File: src/rtl/sync_fifo_flex_if.sv
// Handshake bundle between a producer/consumer pair and sync_fifo_flex.
// The FIFO takes the slave side; the stage driving it takes the master side.
interface sync_fifo_flex_if #(
  parameter int WIDTH = 8,
  parameter int DEPTH = 16
) ();
  localparam int CW = $clog2(DEPTH) + 1;

  logic             flush;
  logic             wr_en;
  logic [WIDTH-1:0] data_in;
  logic             ready;
  logic             rd_en;
  logic             valid;
  logic [WIDTH-1:0] data_out;
  logic [CW-1:0]    count;
  logic             almost_full;
  logic             almost_empty;
  logic             overflow;
  logic             underflow;

  modport master (
    output flush, wr_en, data_in, rd_en,
    input  ready, valid, data_out, count, almost_full, almost_empty,
           overflow, underflow
  );

  modport slave (
    input  flush, wr_en, data_in, rd_en,
    output ready, valid, data_out, count, almost_full, almost_empty,
           overflow, underflow
  );
endinterface

File: src/rtl/sync_fifo_flex.sv
// Single-clock FIFO using all DEPTH entries, with optional first-word-fall-through,
// occupancy count, almost-full/empty thresholds, flush and overflow/underflow pulses.
module sync_fifo_flex #(
  parameter int WIDTH      = 8,
  parameter int DEPTH      = 16,
  parameter int FWFT       = 0,
  parameter int AFULL_THR  = DEPTH - 2,
  parameter int AEMPTY_THR = 2
) (
  input logic              clk,
  input logic              rst,
  sync_fifo_flex_if.slave  bus
);
  localparam int AW = $clog2(DEPTH);
  localparam int CW = AW + 1;
  localparam logic [CW-1:0] AFULL_C  = CW'(AFULL_THR);
  localparam logic [CW-1:0] AEMPTY_C = CW'(AEMPTY_THR);

  logic [WIDTH-1:0] mem [DEPTH];
  logic [CW-1:0]    wptr;
  logic [CW-1:0]    rptr;
  logic [AW-1:0]    waddr;
  logic [AW-1:0]    raddr;
  logic             full;
  logic             empty;
  logic             wr_acc;
  logic             rd_acc;
  logic [CW-1:0]    occupancy;

  assign waddr = wptr[AW-1:0];
  assign raddr = rptr[AW-1:0];

  // The extra wrap bit distinguishes full from empty when the addresses coincide.
  assign empty     = (wptr == rptr);
  assign full      = (waddr == raddr) && (wptr[AW] != rptr[AW]);
  assign occupancy = wptr - rptr;

  assign wr_acc = bus.wr_en && !full && !bus.flush;
  assign rd_acc = bus.rd_en && !empty && !bus.flush;

  assign bus.ready        = !full;
  assign bus.valid        = !empty;
  assign bus.count        = occupancy;
  assign bus.almost_full  = (occupancy >= AFULL_C);
  assign bus.almost_empty = (occupancy <= AEMPTY_C);

  always_ff @(posedge clk or posedge rst) begin
    if (rst) begin
      wptr          <= '0;
      rptr          <= '0;
      bus.overflow  <= 1'b0;
      bus.underflow <= 1'b0;
    end else if (bus.flush) begin
      wptr          <= '0;
      rptr          <= '0;
      bus.overflow  <= 1'b0;
      bus.underflow <= 1'b0;
    end else begin
      if (wr_acc) wptr <= wptr + CW'(1);
      if (rd_acc) rptr <= rptr + CW'(1);
      bus.overflow  <= bus.wr_en && full;
      bus.underflow <= bus.rd_en && empty;
    end
  end

  // Storage has no reset so it can map onto plain register/RAM resources.
  always_ff @(posedge clk) begin
    if (wr_acc) mem[waddr] <= bus.data_in;
  end

  generate
    if (FWFT != 0) begin : g_fwft
      assign bus.data_out = mem[raddr];
    end else begin : g_std
      always_ff @(posedge clk or posedge rst) begin
        if (rst)         bus.data_out <= '0;
        else if (rd_acc) bus.data_out <= mem[raddr];
      end
    end
  endgenerate
endmodule

File: src/flat_wrapper.sv
// flat-port wrapper written by rule: the top's interface ports become plain ports
module sync_fifo_flex_flat 
#(
  parameter int WIDTH      = 8,
  parameter int DEPTH      = 16,
  parameter int FWFT       = 0,
  parameter int AFULL_THR  = DEPTH - 2,
  parameter int AEMPTY_THR = 2
)
  (clk, rst, bus_flush, bus_wr_en, bus_data_in, bus_rd_en, bus_ready, bus_valid, bus_data_out, bus_count, bus_almost_full, bus_almost_empty, bus_overflow, bus_underflow);
  sync_fifo_flex_if #(.WIDTH(WIDTH), .DEPTH(DEPTH)) bus_i ();
  input logic clk;
  input logic rst;
  input wire logic [$bits(bus_i.flush)-1:0] bus_flush;
  input wire logic [$bits(bus_i.wr_en)-1:0] bus_wr_en;
  input wire logic [$bits(bus_i.data_in)-1:0] bus_data_in;
  input wire logic [$bits(bus_i.rd_en)-1:0] bus_rd_en;
  output wire logic [$bits(bus_i.ready)-1:0] bus_ready;
  output wire logic [$bits(bus_i.valid)-1:0] bus_valid;
  output wire logic [$bits(bus_i.data_out)-1:0] bus_data_out;
  output wire logic [$bits(bus_i.count)-1:0] bus_count;
  output wire logic [$bits(bus_i.almost_full)-1:0] bus_almost_full;
  output wire logic [$bits(bus_i.almost_empty)-1:0] bus_almost_empty;
  output wire logic [$bits(bus_i.overflow)-1:0] bus_overflow;
  output wire logic [$bits(bus_i.underflow)-1:0] bus_underflow;
  assign bus_i.flush = bus_flush;
  assign bus_i.wr_en = bus_wr_en;
  assign bus_i.data_in = bus_data_in;
  assign bus_i.rd_en = bus_rd_en;
  assign bus_ready = bus_i.ready;
  assign bus_valid = bus_i.valid;
  assign bus_data_out = bus_i.data_out;
  assign bus_count = bus_i.count;
  assign bus_almost_full = bus_i.almost_full;
  assign bus_almost_empty = bus_i.almost_empty;
  assign bus_overflow = bus_i.overflow;
  assign bus_underflow = bus_i.underflow;
  sync_fifo_flex #(.WIDTH(WIDTH), .DEPTH(DEPTH), .FWFT(FWFT), .AFULL_THR(AFULL_THR), .AEMPTY_THR(AEMPTY_THR)) u_core (.clk(clk), .rst(rst), .bus(bus_i));
endmodule
File: config.mk
export PLATFORM = ihp-sg13g2
export DESIGN_NAME = sync_fifo_flex_flat
export DESIGN_NICKNAME = d
export VERILOG_FILES = /design/src/rtl/sync_fifo_flex_if.sv /design/src/rtl/sync_fifo_flex.sv /design/src/flat_wrapper.sv
export SDC_FILE = /design/constraint.sdc
export NUM_CORES = 1
export LEC_CHECK = 0
export BUFFER_PORTS_ARGS = -buffer_cell sg13g2_buf_2
export CORE_MARGIN = 20
export CORE_UTILIZATION = 60
export CTS_CLUSTER_DIAMETER = 30
export DETAILED_ROUTE_END_ITERATION = 7
export PLACE_DENSITY_LB_ADDON = 0.2
export SLEW_MARGIN = 20
export SYNTH_ARGS = -nofsm -noshare
export SYNTH_HDL_FRONTEND = slang
export SYNTH_SLANG_ARGS = --single-unit
File: constraint.sdc
create_clock -name clk -period 1.59 [get_ports clk]
set_input_delay 0.159 -clock clk [delete_from_list [all_inputs] [get_ports clk]]
set_output_delay 0.159 -clock clk [all_outputs]
set_load 0.005 [all_outputs]
# After elaboration in Yosys (flattened, before gate mapping)

Memories as Yosys holds them, arrays and structs flattened. A register that Yosys moved wholly into a read port is not among the register bits.
Index checks and enable logic that the tools add are counted.

Memories: 1
Register bits after elaboration: 12
Bits in latches: 0
Output and inout bits: 19
Bits in read-only memories: 0
RAM bits: 128

Memories:

| memory     | depth | width | read ports | clocked after Yosys merged registers in | write ports | RTL line             | text |
|---|---|---|---|---|---|---|---|
| u_core.mem | 16    | 8     | 1          | 1                                       | 1           | sync_fifo_flex.sv:19 | `logic [WIDTH-1:0] mem [DEPTH];` |

Bitwise logic cells: 0
Div/mod/pow operators: 0
$add $sub $neg: 3
Magnitude comparators: 2
Mux-type cells: 8
Shift-type cells: 0
Multiply operators: 0
Equal/unequal tests: 3
Reductions and logical operators: 12

Operators with widths:

| cell                  | number |
|---|---|
| $mux W5               | 4 |
| $add A5 B1 Y5 const B | 2 |
| $logic_and A1 B1 Y1   | 7 |
| $eq A5 B5 Y1          | 1 |
| $ge A5 B4 Y1 const B  | 1 |
| $le A5 B2 Y1 const B  | 1 |
| $sub A5 B5 Y5         | 1 |
| $eq A4 B4 Y1          | 1 |
| $mux W1               | 4 |
| $reduce_bool A2 Y1    | 2 |
| $logic_not A1 Y1      | 3 |
| $ne A1 B1 Y1          | 1 |

# Logic depth before layout (Yosys ltp)

Gate-level depths: netlist of the first run.

Depth in word-level cells: 7
Depth in mapped cells: 9
Gate-level depth less buffers: 5

# Worst setup path after synthesis of the first run

No wires, ideal clock.

Path kind: register to register
Start point: reg u_core.rptr[0]
End point: reg, netlist name u_core.bus.data_out[4]
Library setup time: 119 ps
Setup slack: 269 ps
Cell stages (with the launch flop): 8
Arrival time: 1,202 ps
Path through: dfrbpq_1 -> buf_1 -> buf_2 -> buf_2 -> mux4_1 -> a22oi_1 -> a21oi_1 -> a21o_1

Longest elaborated chain between the ends: 4

RTL lines:

| what                             | RTL line             | text |
|---|---|---|
| from (decl)                      | sync_fifo_flex.sv:21 | `logic [CW-1:0] rptr;` |
| from (signal assigned)           | sync_fifo_flex.sv:60 | `if (rd_acc) rptr <= rptr + CW'(1);` |
| $eq A5 B5 Y1                     | sync_fifo_flex.sv:34 | `assign empty = (wptr == rptr);` |
| $logic_not A1 Y1                 | sync_fifo_flex.sv:39 | `assign rd_acc = bus.rd_en && !empty && !bus.flush;` |
| $logic_and A1 B1 Y1 (2 in a row) | sync_fifo_flex.sv:39 |  |

Several ways; a longest one is shown, not always the timed one.
A chain may end at the register's enable or synchronous reset.

# Worst setup path in the final report of the first run

Start point: reg u_core.rptr[2]
End point: out bus_count[4]

Longest elaborated chain between the ends: 1

RTL lines:

| what          | RTL line             | text |
|---|---|---|
| $sub A5 B5 Y5 | sync_fifo_flex.sv:36 | `assign occupancy = wptr - rptr;` |
| to (decl)     | flat_wrapper.sv:21   | `output wire logic [$bits(bus_i.count)-1:0] bus_count;` |

Every way passes these cells.

==> impl_metrics.ini, run 1 <==
[critical_path]
crit_top_cell = buf_2
cp_max_fo = 7
worstPathArrival_ps = 1480
worstSetupPathType = reg -> out
startpoint_type = flip-flop
path_buf_inv = 3
cp.required_ps = 1430
path_cells = buf_8 > nor2b_2 > a221oi_1 > nand3_1 > buf_2 > o21ai_1 > xnor2_1 > buf_2
path_depth = 8
cp_slowest_stage_delay_ps = 190
end_kind = output port
reg2regPathDepth = 8
slowest_stage = dfrbpq_2
worst_path_dominant_cell_family = buffers and inverters

[sta]
period_share = 1.03
fin_skew_ps = 6.54
slew_headroom = 0.871
fanout_violations = 1
setup_viol = 2
fin_crit_ps = 1640
layout_setup_ws_ps = -50.1
setup_tns_ps = -83.0
hold_ws_ps = 18.9
fmax_ghz = 0.610
hold_viol = 0
drv_slew = 0
max_slew.worst_pin.slew_ps = 323
rsz0062_at_grt = true

[synth]
synth_warnings = 1
ys_types = 30
syn_inst = 558
seq_area_frac_synth = 0.553
yosysMostFrequentCell = dfrbpq_1
avgSynthCellArea_um2 = 23.5
ys_ff_latch = 148
syn_area_um2 = 13100
synth_top_area_frac = 0.553
yosys-top-cells-area = dfrbpq_1 (55%), mux2_1 (18%), mux4_1 (8.1%)
synthFlopType = dfrbpq_1
synthTopCellsByCount = dfrbpq_1 (148), mux2_1 (133), buf_1 (33)
yosysTopAreaCell = dfrbpq_1

[die]
die_area_um2 = 35300
ios = 32
die_w_um = 188
taps = 0
die_h_um = 188
start_util = 0.619
rows = 38
core_area_um2 = 21200

[min_path]
holdPathStages = 2
holdCritPathClass = in -> reg

[routing]
wl_metal2_um = 12800
metal3WireLength_um = 10700
drtIter0Drc = 337
ant_nets = 0
vias = 5130
dr.pass1.iters = 5
wire_per_inst_um = 30.7
drcViolationCount = 0
drt-vias-per-instance = 6.27
drt_wl_total_um = 25100
wl_metal4_um = 1620

[cts]
path_clk_slew_ps = 20
numCtsBuffers = 49
cts_root_buffer = buf_8
cts.path.max_buffers = 3
cts.sinks = 148
htree_levels = 5
cts_tree = done
insertion_delay_ps = 370

[pwr]
leakagePower_nw = 436
peakVddDrop_mv = 10.6
power_density_nw_per_um2 = 696

[final_layout]
areaGrowthSynthToFinish_pct = 23.8
final_util = 0.767
fin_area_um2 = 16200
layout.nets = 821
diodes = 0
drive_above_1_share = 0.148

[grt]
gr-total-overflow = 0
grt_max_degree = 17
grt_pass1_vias = 5259
track_usage = 0.0959
antenna_found_initial = 0
grt_pass1_wl_um = 38000

[placed_design]
gp_congestion = 0.516
dpl_cell_area_um2 = 14400
io_buffers = 31
dp_hpwl_um = 17200

[status]
status = finished with violations
violations = fanout limit, setup timing

[job]
drv_cap = 0
==> registers in the layout, indices dropped and copies added, names as in the netlist <==
name                  cells
u_core.wptr               5
u_core.bus.data_out       8
u_core.mem              128
u_core.bus.overflow       1
u_core.rptr               5
u_core.bus.underflow      1
==> layout by cell type (no fill, tap or decap), drive strengths merged, types with 4 or more instances in the layout <==
| cell | Yosys | final |
|---|---|---|
| mux4 | 28 | 28 |
| nor3 | 7 | 7 |
| nand2 | 12 | 12 |
| a22oi | 10 | 10 |
| xnor2 | 11 | 11 |
| tiehi | 1 | 128 |
| dfrbpq | 148 | 148 |
| nor2b | 12 | 12 |
| buf | 59 | 177 |
| xor2 | 4 | 4 |
| and2 | 11 | 11 |
| inv | 12 | 24 |
| a21oi | 19 | 19 |
| nand4 | 5 | 5 |
| nor4 | 8 | 8 |
| o21ai | 27 | 27 |
| nor2 | 20 | 20 |
| nand3 | 7 | 7 |
| nand2b | 6 | 6 |
| mux2 | 133 | 133 |
| a21o | 7 | 7 |
==> metal layers <==
layer | GRT usage | vias up | share of wire
Metal1 | - | 2536 | -
Metal2 | 0.249 | 2387 | 0.51
Metal3 | 0.144 | 204 | 0.42
Metal4 | 0.00339 | 3 | 0.064
Metal5 | 0 | - | 0.00072
==> timing repair <==
action                                 4_1_cts  5_1_grt
hold buffers                                 3        0
setup buffers                                9        7
endpoints found under the hold margin        4        0
pin swaps                                   10        6
resized for setup                           21       11
setup endpoints to repair                    5       19
==> kinds of logic after synthesis <==
kind of cell,count (synthesis),synth area share
mux,161,0.265
simple gates,96,0.0657
buf+inv,71,0.0484
compound gates,66,0.0502
xor+xnor,15,0.0166
flops,148,0.553
other cells,1,0.000554
==> cell type report <==
type                       instances  area (µm²)
timing repair buffer             131        1160
clock buffer                      49        1500
multi-input combinational        338        5240
fill                             799        4930
tie                              128         929
clock inverter                    12        65.3
sequential                       148        7260
inverter                          12        70.8
==> metrics by stage <==
step / cells / worst slack (ps) / power, mW
4_1_cts: 814 / -53.8 / 11.3
2_1_floorplan: 685 / 269 / 6.58
6_report: 818 / -50.1 / 11.3
5_1_grt: 818 / -143 / 11.6
3_3_place_gp: 742 / 97.4 / 6.90
3_5_place_dp: 742 / 39.0 / 6.93
==> power breakdown <==
part | total, mW | internal (mW) | switching, mW
sequential | 5.73 | 5.58 | 0.145
combinational | 1.25 | 0.731 | 0.521
clock | 4.32 | 3.00 | 1.32
total | 11.3 | 9.32 | 1.98
==> path summary, 6_finish.rpt <==
path,from,endpoint,slack (ps)
setup / recovery,u_core.rptr[2]$_DFFE_PP0P_,bus_count[4],-50
hold reg to reg,u_core.bus.data_out[5]$_DFFE_PP0P_,u_core.bus.data_out[5]$_DFFE_PP0P_,310
max in group asynchronous,rst,u_core.wptr[4]$_DFFE_PP0P_,1110
min in group asynchronous,rst,u_core.wptr[0]$_DFFE_PP0P_,280
hold / removal,bus_data_in[3],u_core.mem[1][3]$_DFFE_PP_,20
setup reg to reg,u_core.wptr[0]$_DFFE_PP0P_,u_core.mem[13][3]$_DFFE_PP_,60
No activity file was read; power rests on OpenSTA's default activity.
==> run 2: changes to the inputs <==
--- a/config.mk
+++ b/config.mk
@@ -10,3 +10,3 @@
 export CORE_UTILIZATION = 60
-export CTS_CLUSTER_DIAMETER = 30
+export CTS_CLUSTER_DIAMETER = 80
 export DETAILED_ROUTE_END_ITERATION = 7
--- a/constraint.sdc
+++ b/constraint.sdc
@@ -3,2 +3,2 @@
 set_output_delay 0.159 -clock clk [all_outputs]
-set_load 0.005 [all_outputs]
+set_load 0.01 [all_outputs]
==> run 2 against run 1 <==
  * The run still ends with fanout limit, setup timing unresolved
  * Clock skew rose by 0.82 ps
  * Sequential power barely moved
  * First-iteration DRC count rose by 10%
  * Setup slack got worse by 140 ps
  * Hold slack improved by 4.6 ps
  * Critical endpoint is now bus_almost_empty
  * Largest cell class unchanged
==> impl_metrics.ini, run 2 (synthesis gave the netlist of run 1 again) <==
[routing]
wire_per_inst_um = 31.8
vias = 5292
drt_wl_total_um = 26300
drcViolationCount = 0
ant_nets = 0
dr.pass1.iters = 6
drt-vias-per-instance = 6.39
drtIter0Drc = 372

[sta]
setup_tns_ps = -539
layout_setup_ws_ps = -190
slew_headroom = 0.880
fanout_violations = 1
period_share = 1.12
max_slew.worst_pin.slew_ps = 302
setup_viol = 4
rsz0062_at_grt = true
fmax_ghz = 0.562
fin_crit_ps = 1780
fin_skew_ps = 7.35
hold_viol = 0
drv_slew = 0
hold_ws_ps = 23.5

[grt]
track_usage = 0.0966
antenna_found_initial = 0
grt_pass1_vias = 5355
grt_max_degree = 17
grt_pass1_wl_um = 38700
gr-total-overflow = 0

[final_layout]
layout.nets = 831
finalNonFillerCells = 828
areaGrowthSynthToFinish_pct = 25.3
largest-register = u_core.mem
diodes = 0
drive_above_1_share = 0.152
final_common_cell = dfrbpq_1
final_cell_mix = dfrbpq_1 (144), mux2_1 (133), tiehi (128)
largest_reg_flops = 128
final_util = 0.776
top_regs = u_core.mem: 128 flops, u_core.bus.data_out: 8 flops

[critical_path]
end_kind = output port
startpoint_type = flip-flop
path_cells = buf_8 > nor2b_1 > a221oi_1 > nand3_1 > a21o_1 > a221oi_1 > buf_2
cp_slowest_stage_delay_ps = 230
worstSetupPathType = reg -> out
cp.required_ps = 1430
slowest_stage = dfrbpq_1
crit_top_cell = a221oi_1
cp_max_fo = 8
worstPathArrival_ps = 1620

[die]
ios = 32
die_area_um2 = 35300
start_util = 0.619
die_w_um = 188
die_h_um = 188
core_area_um2 = 21200
taps = 0
rows = 38

[cts]
insertion_delay_ps = 370
cts.sinks = 148
htree_levels = 5
numCtsBuffers = 49
cts_root_buffer = buf_8
cts_tree = done
path_clk_slew_ps = 30
cts.path.max_buffers = 3

[job]
drv_cap = 0

[pwr]
power_density_nw_per_um2 = 696
seqPwrFrac = 0.502
switching_share = 0.180
power_frac_clock = 0.378
power_switching_mw = 2.06
p_int_mw = 9.36
peakVddDrop_mv = 9.43
p_comb_frac = 0.120
leakagePower_nw = 437

[placed_design]
dpl.cell_count = 739
dp_hpwl_um = 17400
io_buffers = 31
gp_congestion = 0.510

[status]
violations = fanout limit, setup timing
status = finished with violations

[min_path]
holdCritPathClass = in -> reg
[run 2: metal layers]
| metal | global-route usage | vias up | part of all wire | wire length [µm] |
|---|---|---|---|---|
| Metal5 | 0 | - | 0.0013 | 35 |
| Metal4 | 0.00842 | 8 | 0.076 | 2000 |
| Metal3 | 0.145 | 241 | 0.41 | 10800 |
| Metal2 | 0.246 | 2483 | 0.51 | 13500 |
| Metal1 | - | 2560 | - | - |
[run 2: metrics by stage]
stage / cell area, µm² / power, mW / worst slack (ps)
6_report: 16400 / 11.4 / -190
5_1_grt: 16400 / 11.7 / -318
4_1_cts: 16200 / 11.3 / -55.6
3_5_place_dp: 14400 / 6.97 / 3.17
3_3_place_gp: 14400 / 6.94 / 49.2
2_1_floorplan: 14000 / 6.61 / 269
[run 2: power groups by stage]
stage	sequential, mW	clock (mW)	combinational, mW
finish	5.73	4.32	1.37
CTS	5.73	4.33	1.29
global placement	5.75	0	1.18
floorplan	5.73	0	0.887
detailed placement	5.76	0	1.21
global route	5.76	4.51	1.47
[run 2: final cells by class]
type                    count  area (µm²)
clock buffers              49        1500
clock inverters            12        65.3
fillers                   742        4740
inverters                  12        65.3
multi-input cells         338        5230
flip-flops and latches    148        7260
tie cells                 128         929
repair buffers            141        1370
[run 2: timing repair]
item,in CTS,in global routing
endpoints found under the setup margin,7,50
setup buffers,14,13
endpoints found under the hold margin,7,0
hold buffers,4,0
gates resized for setup,25,18
pin swaps,8,12
[run 2: path summary, 6_finish.rpt]
path / cells past startpoint / to / slack (ps) / from
worst max register to register: 8 / u_core.mem[12][4]$_DFFE_PP_ / 40 / u_core.rptr[0]$_DFFE_PP0P_
max in group asynchronous: 3 / u_core.rptr[3]$_DFFE_PP0P_ / 1040 / rst
worst min-delay path: 2 / u_core.mem[15][0]$_DFFE_PP_ / 20 / bus_data_in[0]
worst min register to register: 2 / u_core.bus.data_out[2]$_DFFE_PP0P_ / 310 / u_core.bus.data_out[2]$_DFFE_PP0P_
worst max-delay path: 7 / bus_almost_empty / -190 / u_core.wptr[1]$_DFFE_PP0P_
min in group asynchronous: 2 / u_core.rptr[0]$_DFFE_PP0P_ / 250 / rst
[run 2: worst max-delay path, delay by kind of cell, from the launching register on]
family / cells / cell delay (ps)
AO/OA/AOI/OAI: 3 / 530
AND/OR/NAND/NOR: 2 / 270
flip-flops: 1 / 230
buffers and inverters: 2 / 230
==> run 3: changes to the inputs <==
- SETUP_SLACK_MARGIN: default -> 0.05
==> run 3 against run 2 <==
  * The run still ends with fanout limit, setup timing unresolved
  * Hold slack worse by 1.8 ps
  * Sequential share of layout area down 0.42 points
  * Critical path depth up 2
  * Sequential cell count unchanged
  * Setup slack better by 69 ps
  * Design area up 0.99%
  * Clock skew down 0.87 ps
  * Cell count up 0.85%
  * Via count up 0.19%
  * Largest cell class unchanged
==> impl_metrics.ini, run 3 (synthesis gave the netlist of run 1 again) <==
[critical_path]
crit_top_cell = buf_1
r2r_setup_slack_ps = 90
worstPathArrival_ps = 1550
end_kind = output port
path_buf_inv = 4
reg2regPathDepth = 10
slowest_stage = dfrbpq_2
cp.required_ps = 1430
startpoint_type = flip-flop
worstSetupPathType = reg -> out
worstReg2RegEnd = u_core.mem[2][0]$_DFFE_PP_
cp_slowest_stage_delay_ps = 190
worst_path_dominant_cell_family = buffers and inverters
cp_max_fo = 4
reg2reg_from = u_core.rptr[1]$_DFFE_PP0P_
path_cells = buf_8 > nor2b_2 > buf_1 > a22oi_1 > nand3_1 > buf_1 > o21ai_1 > a221oi_1 > buf_2

[grt]
grt_pass1_wl_um = 38600
track_usage = 0.0965
grt_pass1_vias = 5341
gr-total-overflow = 0
antenna_found_initial = 0
grt_max_degree = 17

[die]
die_w_um = 188
die_h_um = 188
ios = 32
taps = 0
core_area_um2 = 21200
die_area_um2 = 35300
rows = 38
start_util = 0.619

[sta]
rsz0062_at_grt = true
setup_viol = 4
period_share = 1.08
fin_crit_ps = 1710
hold_ws_ps = 21.8
hold_viol = 0
layout_setup_ws_ps = -121
fanout_violations = 1
slew_headroom = 0.877
drv_slew = 0
max_slew.worst_pin.slew_ps = 307
fmax_ghz = 0.584
fin_skew_ps = 6.48

[cts]
insertion_delay_ps = 370
path_clk_slew_ps = 30
numCtsBuffers = 49
cts.path.max_buffers = 3
cts_tree = done
cts_root_buffer = buf_8
cts.sinks = 148
htree_levels = 5

[min_path]
holdPathStages = 2
holdCritPathClass = in -> reg
worstHoldStart = bus_data_in[0]
hold_path_end = u_core.mem[15][0]$_DFFE_PP_

[placed_design]
gp_congestion = 0.510
dp_slack_ps = 3.17
dp_hpwl_um = 17400
io_buffers = 31
dpl.cell_count = 739

[final_layout]
final_common_cell = dfrbpq_1
top_regs = u_core.mem: 128 flops, u_core.bus.data_out: 8 flops
fillCellCount = 721
largest-register = u_core.mem
final_cell_mix = dfrbpq_1 (143), mux2_1 (133), tiehi (128)
drive_above_1_share = 0.169
layout.nets = 838
diodes = 0
areaGrowthSynthToFinish_pct = 26.5
finalNonFillerCells = 835
largest_reg_flops = 128

[routing]
vias = 5302
drtIter0Drc = 382
drt_wl_total_um = 26000
wire_per_inst_um = 31.1
ant_nets = 0
dr.pass1.iters = 5
drt-vias-per-instance = 6.35
drcViolationCount = 0

[status]
status = finished with violations
violations = fanout limit, setup timing

[pwr]
leakagePower_nw = 433
peakVddDrop_mv = 9.78
power_density_nw_per_um2 = 690

[job]
drv_cap = 0
-- run 3: cell type report --
type / count / area [µm²] / area share
clock buffers: 49 / 1500 / 0.0907
repair buffers: 148 / 1520 / 0.0913
multi-input cells: 338 / 5250 / 0.316
flip-flops and latches: 148 / 7260 / 0.438
clock inverters: 12 / 65.3 / 0.00394
inverters: 12 / 65.3 / 0.00394
tie cells: 128 / 929 / 0.0560
-- run 3: worst max path at each step --
stage	depth (start not counted)	slack, ps	endpoint	from
finish	9	-120	bus_almost_empty	u_core.rptr[0]$_DFFE_PP0P_
global route	8	-200	bus_count[4]	u_core.rptr[2]$_DFFE_PP0P_
CTS	9	-60	bus_count[4]	u_core.rptr[1]$_DFFE_PP0P_
detailed placement	7	3	u_core.bus.data_out[1]$_DFFE_PP0P_	u_core.rptr[0]$_DFFE_PP0P_
global placement	7	50	bus_almost_empty	u_core.rptr[0]$_DFFE_PP0P_
floorplan	7	270	u_core.bus.data_out[4]$_DFFE_PP0P_	u_core.rptr[0]$_DFFE_PP0P_
-- run 3: per-layer routing --
layer	up-vias	track usage	part of all wire	wire, µm
Metal1	2567	-	-	-
Metal2	2447	0.245	0.51	13200
Metal3	275	0.146	0.41	10600
Metal4	13	0.00754	0.080	2090
Metal5	-	0	0.0022	56
-- run 3: repair_timing --
action                                 CTS  global route
endpoints found under the hold margin    7             0
pin swaps                                9            17
setup buffers                           15            18
setup endpoints to repair               15           111
gates resized for setup                 29            42
hold buffers                             4             0
-- run 3: through the flow --
stage / instance area [µm²] / TNS, ps / utilization / power [mW]
final: 16600 / -312 / 0.784 / 11.4
after global routing: 16600 / -724 / 0.784 / 11.8
after CTS: 16200 / -98.9 / 0.768 / 11.3
after detailed placement: 14400 / 0 / 0.680 / 6.97
after global placement: 14400 / 0 / 0.680 / 6.94
after floorplan: 14000 / 0 / - / 6.61
-- run 3: worst reg2reg max path: cells and delay by family, from the launching register on --
family | cells | stage delay, ps
multiplexers | 1 | 140
flip-flops | 1 | 200
buffers and inverters | 5 | 550
AO/OA/AOI/OAI | 1 | 130
AND/OR/NAND/NOR | 2 | 230
XOR/XNOR | 1 | 130
-- run 3: power by group --
group          switching (mW)  internal, mW  total (mW)
clock network            1.32          3.00        4.32
registers               0.146          5.58        5.73
logic                   0.590         0.799        1.39
total                    2.05          9.39        11.4
